--- config.mk ---
export PLATFORM = asap7
export DESIGN_NAME = fx2_cmd_parser
export DESIGN_NICKNAME = d
export VERILOG_FILES = /design/src/rtl/fx2_cmd_parser.sv
export SDC_FILE = /design/constraint.sdc
export NUM_CORES = 1
export LEC_CHECK = 0
export ABC_AREA = 1
export BUFFER_PORTS_ARGS = -buffer_cell BUFx3_ASAP7_75t_R
export CORE_UTILIZATION = 55
export CORNER = TC
export CTS_BUF_LIST = BUFx8_ASAP7_75t_R BUFx16f_ASAP7_75t_R
export CTS_CLUSTER_SIZE = 40
export DETAILED_ROUTE_END_ITERATION = 6
export PLACE_DENSITY_LB_ADDON = 0.25
export SLEW_MARGIN = 20
export SYNTH_ARGS = -nofsm -noshare
export SYNTH_HDL_FRONTEND = slang
export SYNTH_SLANG_ARGS = --single-unit
export TNS_END_PERCENT = 20
--- constraint.sdc ---
# times in ps, capacitances in fF
create_clock -name clk_i -period 600 [get_ports clk_i]
set_input_delay 30 -clock clk_i [delete_from_list [all_inputs] [get_ports clk_i]]
set_output_delay 30 -clock clk_i [all_outputs]
set_load 0.5 [all_outputs]
--- src/rtl/fx2_cmd_parser.sv ---
// rtl/fx2_cmd_parser.sv - EP2 command byte decoder: register write/read and run-control packets
module fx2_cmd_parser #(
    parameter int         TIMEOUT  = 1024,
    parameter logic [7:0] CMD_CTRL = 8'h01,
    parameter logic [7:0] CMD_RD   = 8'h04,
    parameter logic [7:0] CMD_WR   = 8'h05
) (
    input  logic        clk_i,
    input  logic        reset_i,
    input  logic [7:0]  cmd_data_i,
    input  logic        cmd_avail_i,
    output logic        cmd_ack_o,
    output logic [7:0]  reg_addr_o,
    output logic [31:0] reg_wdata_o,
    output logic        reg_wr_o,
    output logic        reg_rd_o,
    input  logic [31:0] reg_rdata_i,
    output logic [7:0]  reply_data_o,
    output logic        reply_valid_o,
    input  logic        reply_ready_i,
    output logic [7:0]  ctrl_target_o,
    output logic [7:0]  ctrl_value_o,
    output logic        ctrl_strobe_o,
    output logic        err_o,
    output logic [1:0]  err_code_o,
    output logic        busy_o
);

    localparam int            TW       = (TIMEOUT > 1) ? $clog2(TIMEOUT + 1) : 1;
    localparam logic [TW-1:0] TMO_LAST = TW'((TIMEOUT > 0) ? TIMEOUT - 1 : 0);

    typedef enum logic [3:0] {
        S_IDLE, S_CTRL_TGT, S_CTRL_VAL, S_WR_LEN, S_WR_DATA,
        S_WR_ADDR, S_RD_ADDR, S_RD_ISSUE, S_RD_CAPT, S_RD_SEND
    } state_t;

    state_t        state_q;
    logic          cmd_ack_q;
    logic [7:0]    reg_addr_q;
    logic [31:0]   reg_wdata_q;
    logic          reg_wr_q;
    logic          reg_rd_q;
    logic [31:0]   rd_shift_q;
    logic          reply_valid_q;
    logic [7:0]    ctrl_target_q;
    logic [7:0]    ctrl_value_q;
    logic          ctrl_strobe_q;
    logic          err_q;
    logic [1:0]    err_code_q;
    logic [1:0]    byte_cnt_q;
    logic [TW-1:0] tmo_cnt_q;

    logic xfer;
    logic tmo_active;
    logic tmo_expire;

    assign xfer       = cmd_avail_i & cmd_ack_q;
    assign tmo_active = (state_q == S_CTRL_TGT) || (state_q == S_CTRL_VAL) ||
                        (state_q == S_WR_LEN)   || (state_q == S_WR_DATA)  ||
                        (state_q == S_WR_ADDR)  || (state_q == S_RD_ADDR);
    assign tmo_expire = (TIMEOUT != 0) && tmo_active && !xfer && (tmo_cnt_q == TMO_LAST);

    always_ff @(posedge clk_i or posedge reset_i) begin
        if (reset_i) begin
            state_q       <= S_IDLE;
            cmd_ack_q     <= 1'b1;
            reg_addr_q    <= '0;
            reg_wdata_q   <= '0;
            reg_wr_q      <= 1'b0;
            reg_rd_q      <= 1'b0;
            rd_shift_q    <= '0;
            reply_valid_q <= 1'b0;
            ctrl_target_q <= '0;
            ctrl_value_q  <= '0;
            ctrl_strobe_q <= 1'b0;
            err_q         <= 1'b0;
            err_code_q    <= '0;
            byte_cnt_q    <= '0;
            tmo_cnt_q     <= '0;
        end else begin
            reg_wr_q      <= 1'b0;
            reg_rd_q      <= 1'b0;
            ctrl_strobe_q <= 1'b0;
            err_q         <= 1'b0;
            tmo_cnt_q     <= (tmo_active && !xfer) ? tmo_cnt_q + TW'(1) : '0;

            case (state_q)
                S_IDLE: begin
                    cmd_ack_q <= 1'b1;
                    if (xfer) begin
                        if (cmd_data_i == CMD_CTRL) begin
                            state_q <= S_CTRL_TGT;
                        end else if (cmd_data_i == CMD_WR) begin
                            state_q <= S_WR_LEN;
                        end else if (cmd_data_i == CMD_RD) begin
                            state_q <= S_RD_ADDR;
                        end else begin
                            err_q      <= 1'b1;
                            err_code_q <= 2'd1;
                        end
                    end
                end
                S_CTRL_TGT: if (xfer) begin
                    ctrl_target_q <= cmd_data_i;
                    state_q       <= S_CTRL_VAL;
                end
                // Completion cycles drop cmd_ack so the strobe cycle never overlaps a new opcode
                S_CTRL_VAL: if (xfer) begin
                    ctrl_value_q  <= cmd_data_i;
                    ctrl_strobe_q <= 1'b1;
                    cmd_ack_q     <= 1'b0;
                    state_q       <= S_IDLE;
                end
                S_WR_LEN: if (xfer) begin
                    if (cmd_data_i == 8'h04) begin
                        byte_cnt_q <= '0;
                        state_q    <= S_WR_DATA;
                    end else begin
                        err_q      <= 1'b1;
                        err_code_q <= 2'd2;
                        state_q    <= S_IDLE;
                    end
                end
                S_WR_DATA: if (xfer) begin
                    reg_wdata_q <= {reg_wdata_q[23:0], cmd_data_i};
                    byte_cnt_q  <= byte_cnt_q + 2'd1;
                    if (byte_cnt_q == 2'd3) state_q <= S_WR_ADDR;
                end
                S_WR_ADDR: if (xfer) begin
                    reg_addr_q <= cmd_data_i;
                    reg_wr_q   <= 1'b1;
                    cmd_ack_q  <= 1'b0;
                    state_q    <= S_IDLE;
                end
                S_RD_ADDR: if (xfer) begin
                    reg_addr_q <= cmd_data_i;
                    reg_rd_q   <= 1'b1;
                    cmd_ack_q  <= 1'b0;
                    state_q    <= S_RD_ISSUE;
                end
                S_RD_ISSUE: state_q <= S_RD_CAPT;
                S_RD_CAPT: begin
                    rd_shift_q    <= reg_rdata_i;
                    reply_valid_q <= 1'b1;
                    byte_cnt_q    <= '0;
                    state_q       <= S_RD_SEND;
                end
                S_RD_SEND: if (reply_valid_q && reply_ready_i) begin
                    rd_shift_q <= {rd_shift_q[23:0], 8'h00};
                    byte_cnt_q <= byte_cnt_q + 2'd1;
                    if (byte_cnt_q == 2'd3) begin
                        reply_valid_q <= 1'b0;
                        cmd_ack_q     <= 1'b1;
                        state_q       <= S_IDLE;
                    end
                end
                default: begin
                    cmd_ack_q <= 1'b1;
                    state_q   <= S_IDLE;
                end
            endcase

            // A stalled host aborts the partial packet without any strobe
            if (tmo_expire) begin
                err_q      <= 1'b1;
                err_code_q <= 2'd3;
                cmd_ack_q  <= 1'b1;
                state_q    <= S_IDLE;
            end
        end
    end

    assign cmd_ack_o     = cmd_ack_q;
    assign reg_addr_o    = reg_addr_q;
    assign reg_wdata_o   = reg_wdata_q;
    assign reg_wr_o      = reg_wr_q;
    assign reg_rd_o      = reg_rd_q;
    assign reply_data_o  = rd_shift_q[31:24];
    assign reply_valid_o = reply_valid_q;
    assign ctrl_target_o = ctrl_target_q;
    assign ctrl_value_o  = ctrl_value_q;
    assign ctrl_strobe_o = ctrl_strobe_q;
    assign err_o         = err_q;
    assign err_code_o    = err_code_q;
    assign busy_o        = (state_q != S_IDLE);

endmodule
==> metrics.csv, run 1 <==
metric;value;unit
outcome;finished, final reports clean;
synth_top_cell_by_area;DFFASRHQNx1;
worst_path_max_delay_cell;DFFASRHQNx1;
finalSetupViolations;0;
ys_warn_count;1;
cts_sinks;113;
syn_area_per_cell;0.136;um2
power_leakage;76.7;nW
critPathCaptureType;flop;
start_util;56.1;%
wl_per_cell;1.64;um
root_buffer;BUFx8;
path_depth;9;
grt_pass1_wl;2700;um
critical-path-top-delay-family;simple AND/OR/NAND/NOR gates;
path_class;reg2reg;
cts_tree;built;
dieWidth;14.4;um
start_kind;flop;
p_total;0.00120;W
grtUsageTotal;10.1;%
multiInputGateArea;33.1;um2
routabilityCongestion;0.552;
grt.overflow.total;0;
post-place-ws;179;ps
drive_above_1_share;27.6;%
fmax;2360;MHz
synth_compound_area_share;16.2;%
num_vias;5998;
drt-initial-drc-count;224;
core.rowCount;45;
path_buf_inv;2;
io_buffers;116;
synth-simple-area-share;23.0;%
cts_setup_buffers;0;
path_cells;NOR2x2, NAND2x2, BUFx3, NOR2x1, INVx1, NAND2x1, NOR2x1, NAND2x1, NAND3x1;
synth.most_common_cell;NOR2x1;
clock_latency;77;ps
ys_seq_area_share;51.1;%
grt_pass1_vias;5672;
vdd_drop_max;3.16;mV
ff_latch_area;42.8;um2
finalNonFillerCells;990;
synth_cell_types;30;
drv_cap;0;
synth_comb_area_leader;simple AND/OR/NAND/NOR gates;
syn_area;83.9;um2
fill_cells;720;
wl;1630;um
drtAntennaViolNets;0;
cp.arrival;477;ps
fin_crit;424;ps
drc_errors;0;
diodes;0;
syn2layout_area_growth;30.9;%
critPathMaxStageDelay;114;ps
die_area;206;um2
clk_path_buf_depth;2;
ys_ff_latch;113;
synth_top_area_share;51.1;%
hp-class;in2async;
finalMaxSlewViolations;0;
dp.cells;904;
cts.clk_slew.worst_paths;11;ps
final.setup.tns;0;ps
grt_max_degree;65;
async_flop_share;100;%
crit_required;652;ps
drt_pre_antenna_iters;4;
vias_per_cell;6.06;
path_max_fanout;51;
synth.area.top_cells;DFFASRHQNx1 51%, NOR2x1 12%, AO21x1 11%, INVx1 5.8%, NAND2x1 4.0%;
dp_hpwl;1120;um
io_pins;117;
powerDensity;10900;mW/mm2
postSynthCellCount;617;
fin_ws;176;ps
cts_resized;0;
worst_slew_pin_slew;202;ps
worst_hold_slack;0.871;ps
htree_levels;4;
cts_buffers;17;
finalHoldViolCount;0;
rsz0062_at_grt;false;
fin_crit_sh;70.7;%
die_y;14.4;um
fin_nets;934;
slew_headroom;36.7;%
core;150;um2
skew;6.85;ps
synth_common_cells;119 x NOR2x1, 113 x DFFASRHQNx1, 111 x INVx1, 108 x AO21x1, 38 x NAND2x1;
synth-xor-area-share;0.191;%
yosys_most_used_dff;DFFASRHQNx1;
synthAdderAreaFrac;0;%
r2r_cells;9;
==> repair_timing <==
| action | in CTS | in global routing |
|---|---|---|
| setup endpoints to repair | 0 | 0 |
| hold endpoints to repair | 97 | 0 |
| hold buffers | 57 | 0 |
==> report_power, final <==
part	internal (W)	switching [W]	leakage [nW]
clock network	0.000218	0.000102	10.0
logic	0.000237	0.000232	47.9
registers	0.000346	0.0000666	18.8
==> flip-flops by register name (all words and copies together) (netlist names) <==
name,count
err_code_o,2
rd_shift_q,32
reg_wr_o,1
tmo_cnt_q,11
ctrl_value_o,8
reg_addr_o,8
reply_valid_o,1
state_q,4
ctrl_target_o,8
byte_cnt_q,2
reg_wdata_o,32
ctrl_strobe_o,1
cmd_ack_o,1
err_o,1
reg_rd_o,1
==> cells in the final DEF, fill, tap and decap left out, types with 4 or more instances in the layout <==
master       instances
NOR2x1             119
BUFx3              119
DFFASRHQNx1        113
TIEHIx1            113
INVx1              111
AO21x1             108
BUFx2               57
NAND2x1             38
AND2x2              18
BUFx16f             16
OAI21x1             12
AND3x1               9
AOI21x1              9
AO32x1               8
INVx2                7
BUFx8                6
NOR2x2               5
OR3x1                5
INVx3                4
==> worst paths after layout <==
path | start | to | slack, ps
max | state_q[0] | cmd_ack_o | 176
min | reset_i | rd_shift_q[27] | 0.9
max reg2reg | state_q[0] | cmd_ack_o | 176
min reg2reg | tmo_cnt_q[7] | tmo_cnt_q[7] | 60
max in group asynchronous | reset_i | reg_wdata_o[10] | 420
min in group clk_i | reg_rdata_i[30] | rd_shift_q[30] | 10
==> final cells by class <==
cell class	count	area share [%]
Clock buffer	22	5.63
Clock inverter	7	0.385
Sequential cell	113	39.0
Tie cell	113	4.50
Multi-Input combinational cell	353	30.1
Timing Repair Buffer	176	13.3
Tap cell	90	2.39
Inverter	116	4.75
==> per-stage QoR <==
stage | util, % | instance area, um2
CTS | 73.4 | 110
global placement | 66.2 | 99.1
finish | 73.4 | 110
global route | 73.4 | 110
floorplan | - | 88.8
detailed placement | 66.2 | 99.1
==> cells by family (layout without fill, tap and decap cells) <==
| logic type | Yosys count | count (layout) |
|---|---|---|
| AOI/OAI and AO/OA | 144 | 144 |
| xor gates and xnor gates | 1 | 1 |
| buffers and inverters | 150 | 321 |
| DFF | 113 | 113 |
| other | 1 | 113 |
| and+or+nand+nor | 208 | 208 |
==> layer usage <==
| layer | track usage [%] | vias to the layer above | wire length, um |
|---|---|---|---|
| M2 | 21.8 | 3223 | 559 |
| M3 | 20.3 | 357 | 845 |
| M4 | 3.12 | 94 | 135 |
| M6 | 0 | 0 | 0 |
| M5 | 4.28 | 0 | 84 |
| M1 | - | 2324 | - |
| M7 | 0 | - | 0 |
==> worst min-delay path, stage by stage <==
cell	delay [ps]
BUFx2	15
BUFx3	17
INVx3	53
Power figures use the tool's default switching activity.
==> run 2, diff against run 1 <==
--- a/config.mk
+++ b/config.mk
@@ -7,7 +7,7 @@
 export LEC_CHECK = 0
 export ABC_AREA = 1
 export BUFFER_PORTS_ARGS = -buffer_cell BUFx3_ASAP7_75t_R
-export CORE_UTILIZATION = 55
+export CORE_UTILIZATION = 51
 export CORNER = TC
 export CTS_BUF_LIST = BUFx8_ASAP7_75t_R BUFx16f_ASAP7_75t_R
 export CTS_CLUSTER_SIZE = 40
==> constraint.sdc (replaced) <==
# times in ps, capacitances in fF
create_clock -name clk_i -period 365 [get_ports clk_i]
set_input_delay 18.25 -clock clk_i [delete_from_list [all_inputs] [get_ports clk_i]]
set_output_delay 18.25 -clock clk_i [all_outputs]
set_load 0.5 [all_outputs]
==> run 2 against run 1 <==
Net effect:
- combinational power up 73%
- worst setup slack lost 150 ps
- clock skew is 2.2 ps higher
- largest cell class unchanged
- via count is 4.5% higher
- sequential share of layout area is 1.2 points lower
- the flow now finishes with violations (negative hold slack)
- register-to-register slack worse by 150 ps
- count of clock-buffer cells in the layout increased by 1
- wire length grew 6.6%
==> metrics.csv, run 2 (synthesized netlist as in run 1, its figures left out) <==
metric;value;unit;change
outcome;finished, violations left;;was finished, final reports clean
violations;negative hold slack;;
seqPwrFrac;33.4;%;was 34.3%
dieWidth;14.8;um;was 14.4 um
fin_nets;975;;was 934
wl;1730;um;was 1630 um
finalSetupViolations;0;;unchanged
syn2layout_area_growth;35.1;%;was 30.9%
powerDensity;17800;mW/mm2;was 10900 mW/mm2
skew;9.07;ps;was 6.85 ps
mostFrequentLayoutCells;121 x BUFx3, 119 x NOR2x1, 113 x DFFASRHQNx1, 113 x TIEHIx1, 112 x INVx1;;was 119 x NOR2x1, 119 x BUFx3, 113 x DFFASRHQNx1, 113 x TIEHIx1, 111 x INVx1
fill_cells;798;;was 720
fmax;2960;MHz;was 2360 MHz
grt.overflow.total;0;;unchanged
timing.rr.start;state_q[1];;was state_q[0]
routabilityCongestion;0.590;;was 0.552
core.rowCount;47;;was 45
p_int;0.00135;W;was 0.000800 W
drtAntennaViolNets;0;;unchanged
dp_hpwl;1200;um;was 1120 um
drive_above_1_share;30.6;%;was 27.6%
rsz0062_at_grt;false;;unchanged
critPathMaxStageDelay;87;ps;was 114 ps
worst_slew_pin_slew;152;ps;was 202 ps
diodes;0;;unchanged
r2r_cells;9;;unchanged
drt-initial-drc-count;188;;was 224
crit_end;rd_shift_q[11];;was cmd_ack_o
crit_required;433;ps;was 652 ps
vias_per_cell;6.06;;about the same
grtUsageTotal;9.98;%;was 10.1%
io_pins;117;;unchanged
cts_sinks;113;;unchanged
die_y;14.8;um;was 14.4 um
slew_headroom;52.4;%;was 36.7%
worst_hold_slack;-1.20;ps;was 0.871 ps
grt_max_degree;65;;unchanged
drt_pre_antenna_iters;4;;unchanged
multiInputGateArea;33.1;um2;unchanged
reg2reg_to;rd_shift_q[11];;was cmd_ack_o
start_util;51.7;%;was 56.1%
switching_share;33.2;%;was 33.3%
cts.clk_slew.worst_paths;11;ps;about the same
drv_cap;0;;unchanged
io_buffers;116;;unchanged
setup.worst_path.start;state_q[1];;was state_q[0]
worst_path_max_delay_cell;DFFASRHQNx1;;unchanged
wl_per_cell;1.67;um;was 1.64 um
final.setup.tns;0;ps;unchanged
crit_top_cell;NAND2x2;;
fin_crit_sh;92.5;%;was 70.7%
clock_latency;79;ps;was 77 ps
die_area;220;um2;was 206 um2
grt_pass1_wl;2880;um;was 2700 um
final_area;113;um2;was 110 um2
fin_util;69.8;%;was 73.4%
critPathCaptureType;flop;;unchanged
num_vias;6269;;was 5998
path_class;reg2reg;;unchanged
finalMaxSlewViolations;0;;unchanged
cts_buffers;17;;unchanged
rrSetupSlack;28;ps;was 176 ps
path_max_fanout;40;;was 51
cp.arrival;406;ps;was 477 ps
hp-class;in2reg;;was in2async
cts_setup_buffers;0;;unchanged
core;162;um2;was 150 um2
p_clk_share;26.5;%;was 26.6%
power_leakage;80.5;nW;was 76.7 nW
finalHoldViolCount;2;;was 0
ff_latch_area;42.8;um2;unchanged
fin_crit;337;ps;was 424 ps
start_kind;flop;;unchanged
power_frac_comb;40.1;%;was 39.1%
clk_path_buf_depth;2;;unchanged
cts_tree;built;;unchanged
root_buffer;BUFx8;;unchanged
final_common_cell;BUFx3;;
htree_levels;4;;unchanged
p_sw;0.000672;W;was 0.000400 W
path_cells;INVx4, NOR2x2, NAND2x2, INVx2, NAND2x2, NAND2x2, INVx4, NOR2x1, AO21x1;;was NOR2x2, NAND2x2, BUFx3, NOR2x1, INVx1, NAND2x1, NOR2x1, NAND2x1, NAND3x1
drc_errors;0;;unchanged
vdd_drop_max;5.05;mV;was 3.16 mV
placed_area;99.7;um2;was 99.1 um2
grt_pass1_vias;6136;;was 5672
-- run 2: cell types whose count changed in the layout (fill, tap and decap cells not counted), sizes merged --
cell,before,now
BUF,198,240
INV,123,122
-- run 2: critical path, delay by kind of cell, from the launching register on --
| kind | cells | cell delay (ps) |
|---|---|---|
| AND/OR/NAND/NOR | 5 | 115 |
| flip-flops | 1 | 87 |
| buffers and inverters | 3 | 89 |
| AO/OA/AOI/OAI | 1 | 25 |
-- run 2: final cells by class --
| class | instances | area share [%] |
|---|---|---|
| Sequential cell | 113 | 37.8 |
| Multi-Input combinational cell | 353 | 29.2 |
| Timing Repair Buffer | 217 | 15.7 |
| Clock buffer | 23 | 5.61 |
| Inverter | 116 | 4.62 |
| Tie cell | 113 | 4.36 |
| Tap cell | 94 | 2.42 |
| Clock inverter | 6 | 0.347 |
-- run 2: through the flow --
stage	setup slack, ps	total power [W]	std cells
3_3_place_gp	35.7	0.00144	912
2_1_floorplan	80.7	0.00123	729
6_report	27.5	0.00202	1035
4_1_cts	20.2	0.00203	1035
5_1_grt	13.3	0.00210	1035
3_5_place_dp	25.9	0.00145	912
-- run 2: repair_timing --
action                                  in CTS  in global routing
resized for setup                            0                  1
hold endpoints to repair                   101                  0
hold buffers                                94                  0
endpoints found under the setup margin       0                  1
-- run 2: how the worst min path moves through the flow --
stage                             endpoint  cells after the start      startpoint  slack [ps]
after floorplan           ctrl_target_o[0]                      1   cmd_data_i[0]          26
after global placement    ctrl_target_o[7]                      2   cmd_data_i[7]          44
after detailed placement  ctrl_target_o[3]                      2   cmd_data_i[3]          44
after CTS                    rd_shift_q[4]                      4  reg_rdata_i[4]         0.4
after global routing         rd_shift_q[4]                      4  reg_rdata_i[4]         0.2
final                        rd_shift_q[4]                      4  reg_rdata_i[4]          -1
-- run 2: metal layers --
metal | global-route usage [%] | up-vias | wire (um)
M7 | 0 | - | 0
M6 | 0 | 0 | 0
M5 | 3.32 | 0 | 69
M4 | 3.44 | 89 | 157
M3 | 21.0 | 398 | 910
M2 | 21.1 | 3376 | 595
M1 | - | 2406 | -
-- run 2: power by group through the flow --
| stage | Sequential (W) | Combinational (W) | Clock (W) |
|---|---|---|---|
| after CTS | 0.000676 | 0.000811 | 0.000540 |
| after floorplan | 0.000665 | 0.000565 | 0 |
| after detailed placement | 0.000681 | 0.000769 | 0 |
| after global placement | 0.000679 | 0.000757 | 0 |
| after global routing | 0.000685 | 0.000857 | 0.000553 |
| final | 0.000676 | 0.000812 | 0.000535 |
==> run 3, diff against run 2 <==
--- a/config.mk
+++ b/config.mk
@@ -7,9 +7,9 @@
 export LEC_CHECK = 0
 export ABC_AREA = 1
 export BUFFER_PORTS_ARGS = -buffer_cell BUFx3_ASAP7_75t_R
-export CORE_UTILIZATION = 51
+export CORE_UTILIZATION = 53
 export CORNER = TC
-export CTS_BUF_LIST = BUFx8_ASAP7_75t_R BUFx16f_ASAP7_75t_R
+export CTS_BUF_LIST = BUFx8_ASAP7_75t_R
 export CTS_CLUSTER_SIZE = 40
 export DETAILED_ROUTE_END_ITERATION = 6
 export PLACE_DENSITY_LB_ADDON = 0.25
==> run 3 against run 2 <==
Net effect:
- the run now ends clean
- final area is 4.4% lower
- total power down 11%
- non-clock buffer count fell by 35
- via count is 4.0% lower
- register-to-register slack got worse by 11 ps
- die area shrank 3.3%
- first-iteration DRC count rose by 4.3%
- critical path depth stayed put
- worst setup slack lost 11 ps
- sequential power decreased by 0.9%
- sequential cell count did not move
- sequential share of layout area rose by 1.7 points
- critical endpoint is now rd_shift_q[19]
- largest power group unchanged
- highest routed layer unchanged
==> metrics.csv, run 3 (synthesized netlist as in run 1, its figures left out) <==
metric;value;unit;change
routabilityCongestion;0.564;;was 0.590
cts_buffers;17;;unchanged
drive_above_1_share;28.4;%;was 30.6%
path_class;reg2reg;;unchanged
power_leakage;73.5;nW;was 80.5 nW
clock_latency;62;ps;was 79 ps
grt_pass1_vias;5739;;was 6136
dp_hpwl;1180;um;was 1200 um
finalMaxSlewViolations;0;;unchanged
critPathMaxStageDelay;88;ps;was 87 ps
p_total;0.00181;W;was 0.00202 W
outcome;finished, final reports clean;;was finished, violations left
p_sw;0.000645;W;was 0.000672 W
switching_share;35.6;%;was 33.2%
die_y;14.6;um;was 14.8 um
grtUsageTotal;9.72;%;was 9.98%
start_kind;flop;;unchanged
drt-initial-drc-count;196;;was 188
num_vias;6019;;was 6269
fin_ws;16.4;ps;was 27.5 ps
diodes;0;;unchanged
fin_nets;940;;was 975
grt.overflow.total;0;;unchanged
crit_required;419;ps;was 433 ps
crit_top_cell;NAND2x2;;unchanged
slew_headroom;50.0;%;was 52.4%
cts_sinks;113;;unchanged
fin_crit;349;ps;was 337 ps
wl_m2;571;um;was 595 um
cts_tree;built;;unchanged
grt_max_degree;51;;was 65
finalSetupViolations;0;;unchanged
worst_path_max_delay_cell;DFFASRHQNx1;;unchanged
drc_errors;0;;unchanged
path_max_fanout;40;;unchanged
root_buffer;BUFx8;;unchanged
cts_resized;0;;unchanged
start_util;53.9;%;was 51.7%
cts_setup_buffers;0;;unchanged
path_cells;INVx4, NOR2x2, NAND2x2, INVx2, NAND2x2, NAND2x2, INVx3, NOR2x1, AO21x1;;was INVx4, NOR2x2, NAND2x2, INVx2, NAND2x2, NAND2x2, INVx4, NOR2x1, AO21x1
cts.clk_slew.worst_paths;15;ps;was 11 ps
drt_pre_antenna_iters;4;;unchanged
postCtsHoldBufs;57;;was 94
io_buffers;116;;unchanged
hp-class;in2async;;was in2reg
die_area;213;um2;was 220 um2
wl_per_cell;1.62;um;was 1.67 um
clk_path_buf_depth;2;;unchanged
wl;1620;um;was 1730 um
mostFrequentLayoutCells;124 x BUFx3, 119 x NOR2x1, 113 x DFFASRHQNx1, 113 x TIEHIx1, 110 x INVx1;;was 121 x BUFx3, 119 x NOR2x1, 113 x DFFASRHQNx1, 113 x TIEHIx1, 112 x INVx1
skew;3.96;ps;was 9.07 ps
post-place-ws;30.3;ps;was 25.9 ps
final_common_cell;BUFx3;;unchanged
htree_levels;4;;unchanged
wl_m3;840;um;was 910 um
io_pins;117;;unchanged
drv_cap;0;;unchanged
grt_pass1_wl;2650;um;was 2880 um
power_frac_comb;43.3;%;was 40.1%
syn2layout_area_growth;29.2;%;was 35.1%
fin_crit_sh;95.5;%;was 92.5%
vdd_drop_max;4.04;mV;was 5.05 mV
powerDensity;16700;mW/mm2;was 17800 mW/mm2
fin_util;69.7;%;was 69.8%
p_int;0.00116;W;was 0.00135 W
core;156;um2;was 162 um2
seqPwrFrac;37.1;%;was 33.4%
finalHoldViolCount;0;;was 2
dr_wl_m4;141;um;was 157 um
drtAntennaViolNets;0;;unchanged
worst_slew_pin_slew;160;ps;was 152 ps
critPathCaptureType;flop;;unchanged
vias_per_cell;6.01;;was 6.06
cp.arrival;403;ps;was 406 ps
rsz0062_at_grt;false;;unchanged
final.setup.tns;0;ps;unchanged
core.rowCount;46;;was 47
fmax;2870;MHz;was 2960 MHz
dieWidth;14.6;um;was 14.8 um
p_clk_share;19.6;%;was 26.5%
## run 3: cell types whose count changed in the layout (fill, tap and decap cells not counted), sizes merged
cell	before	now
BUF	240	202
INV	122	128
## run 3: worst max-delay path: cells and delay by family (launching register included)
kind	cells	cell delay, ps
buf+inv	3	100
simple gates	5	112
flops	1	88
compound gates	1	26
## run 3: per-stage QoR
| step | instances | area [um2] | hold slack [ps] |
|---|---|---|---|
| floorplan | 729 | 88.8 | 26.1 |
| global placement | 912 | 99.7 | 44.4 |
| detailed placement | 912 | 99.7 | 44.8 |
| CTS | 1001 | 108 | 5.49 |
| global route | 1001 | 108 | 5.59 |
| finish | 1001 | 108 | 5.18 |
## run 3: worst paths after layout
path                                      start              end  slack (ps)  cells after the start
worst max-delay path                 state_q[1]   rd_shift_q[19]          16                      9
worst min-delay path                    reset_i  reg_wdata_o[22]           5                      3
worst max register to register       state_q[1]   rd_shift_q[19]          16                      9
worst min register to register     tmo_cnt_q[7]     tmo_cnt_q[7]          60                      1
max in group asynchronous               reset_i   reg_wdata_o[9]         239                      4
min in group clk_i              reg_rdata_i[23]   rd_shift_q[23]          11                      4
## run 3: final cells by class
class	count	area, um2
Clock buffer	20	3.50
Clock inverter	12	1.01
Fill cell	802	47.2
Inverter	116	5.22
Multi-Input combinational cell	353	33.1
Sequential cell	113	42.8
Tap cell	92	2.68
Tie cell	113	4.94
Timing Repair Buffer	182	15.1
## run 3: routing by layer
metal | GRT usage (%) | share of wire, %
M2 | 20.4 | 35
M3 | 20.5 | 52
M4 | 3.08 | 8.7
M5 | 3.55 | 4.4
M6 | 0 | 0
M7 | 0 | 0
## run 3: power groups by stage
stage	sequential (W)	combinational (W)	clock [W]
after floorplan	0.000665	0.000565	0
after global placement	0.000676	0.000762	0
after detailed placement	0.000678	0.000773	0
after CTS	0.000671	0.000788	0.000358
after global routing	0.000680	0.000830	0.000371
final	0.000670	0.000784	0.000355
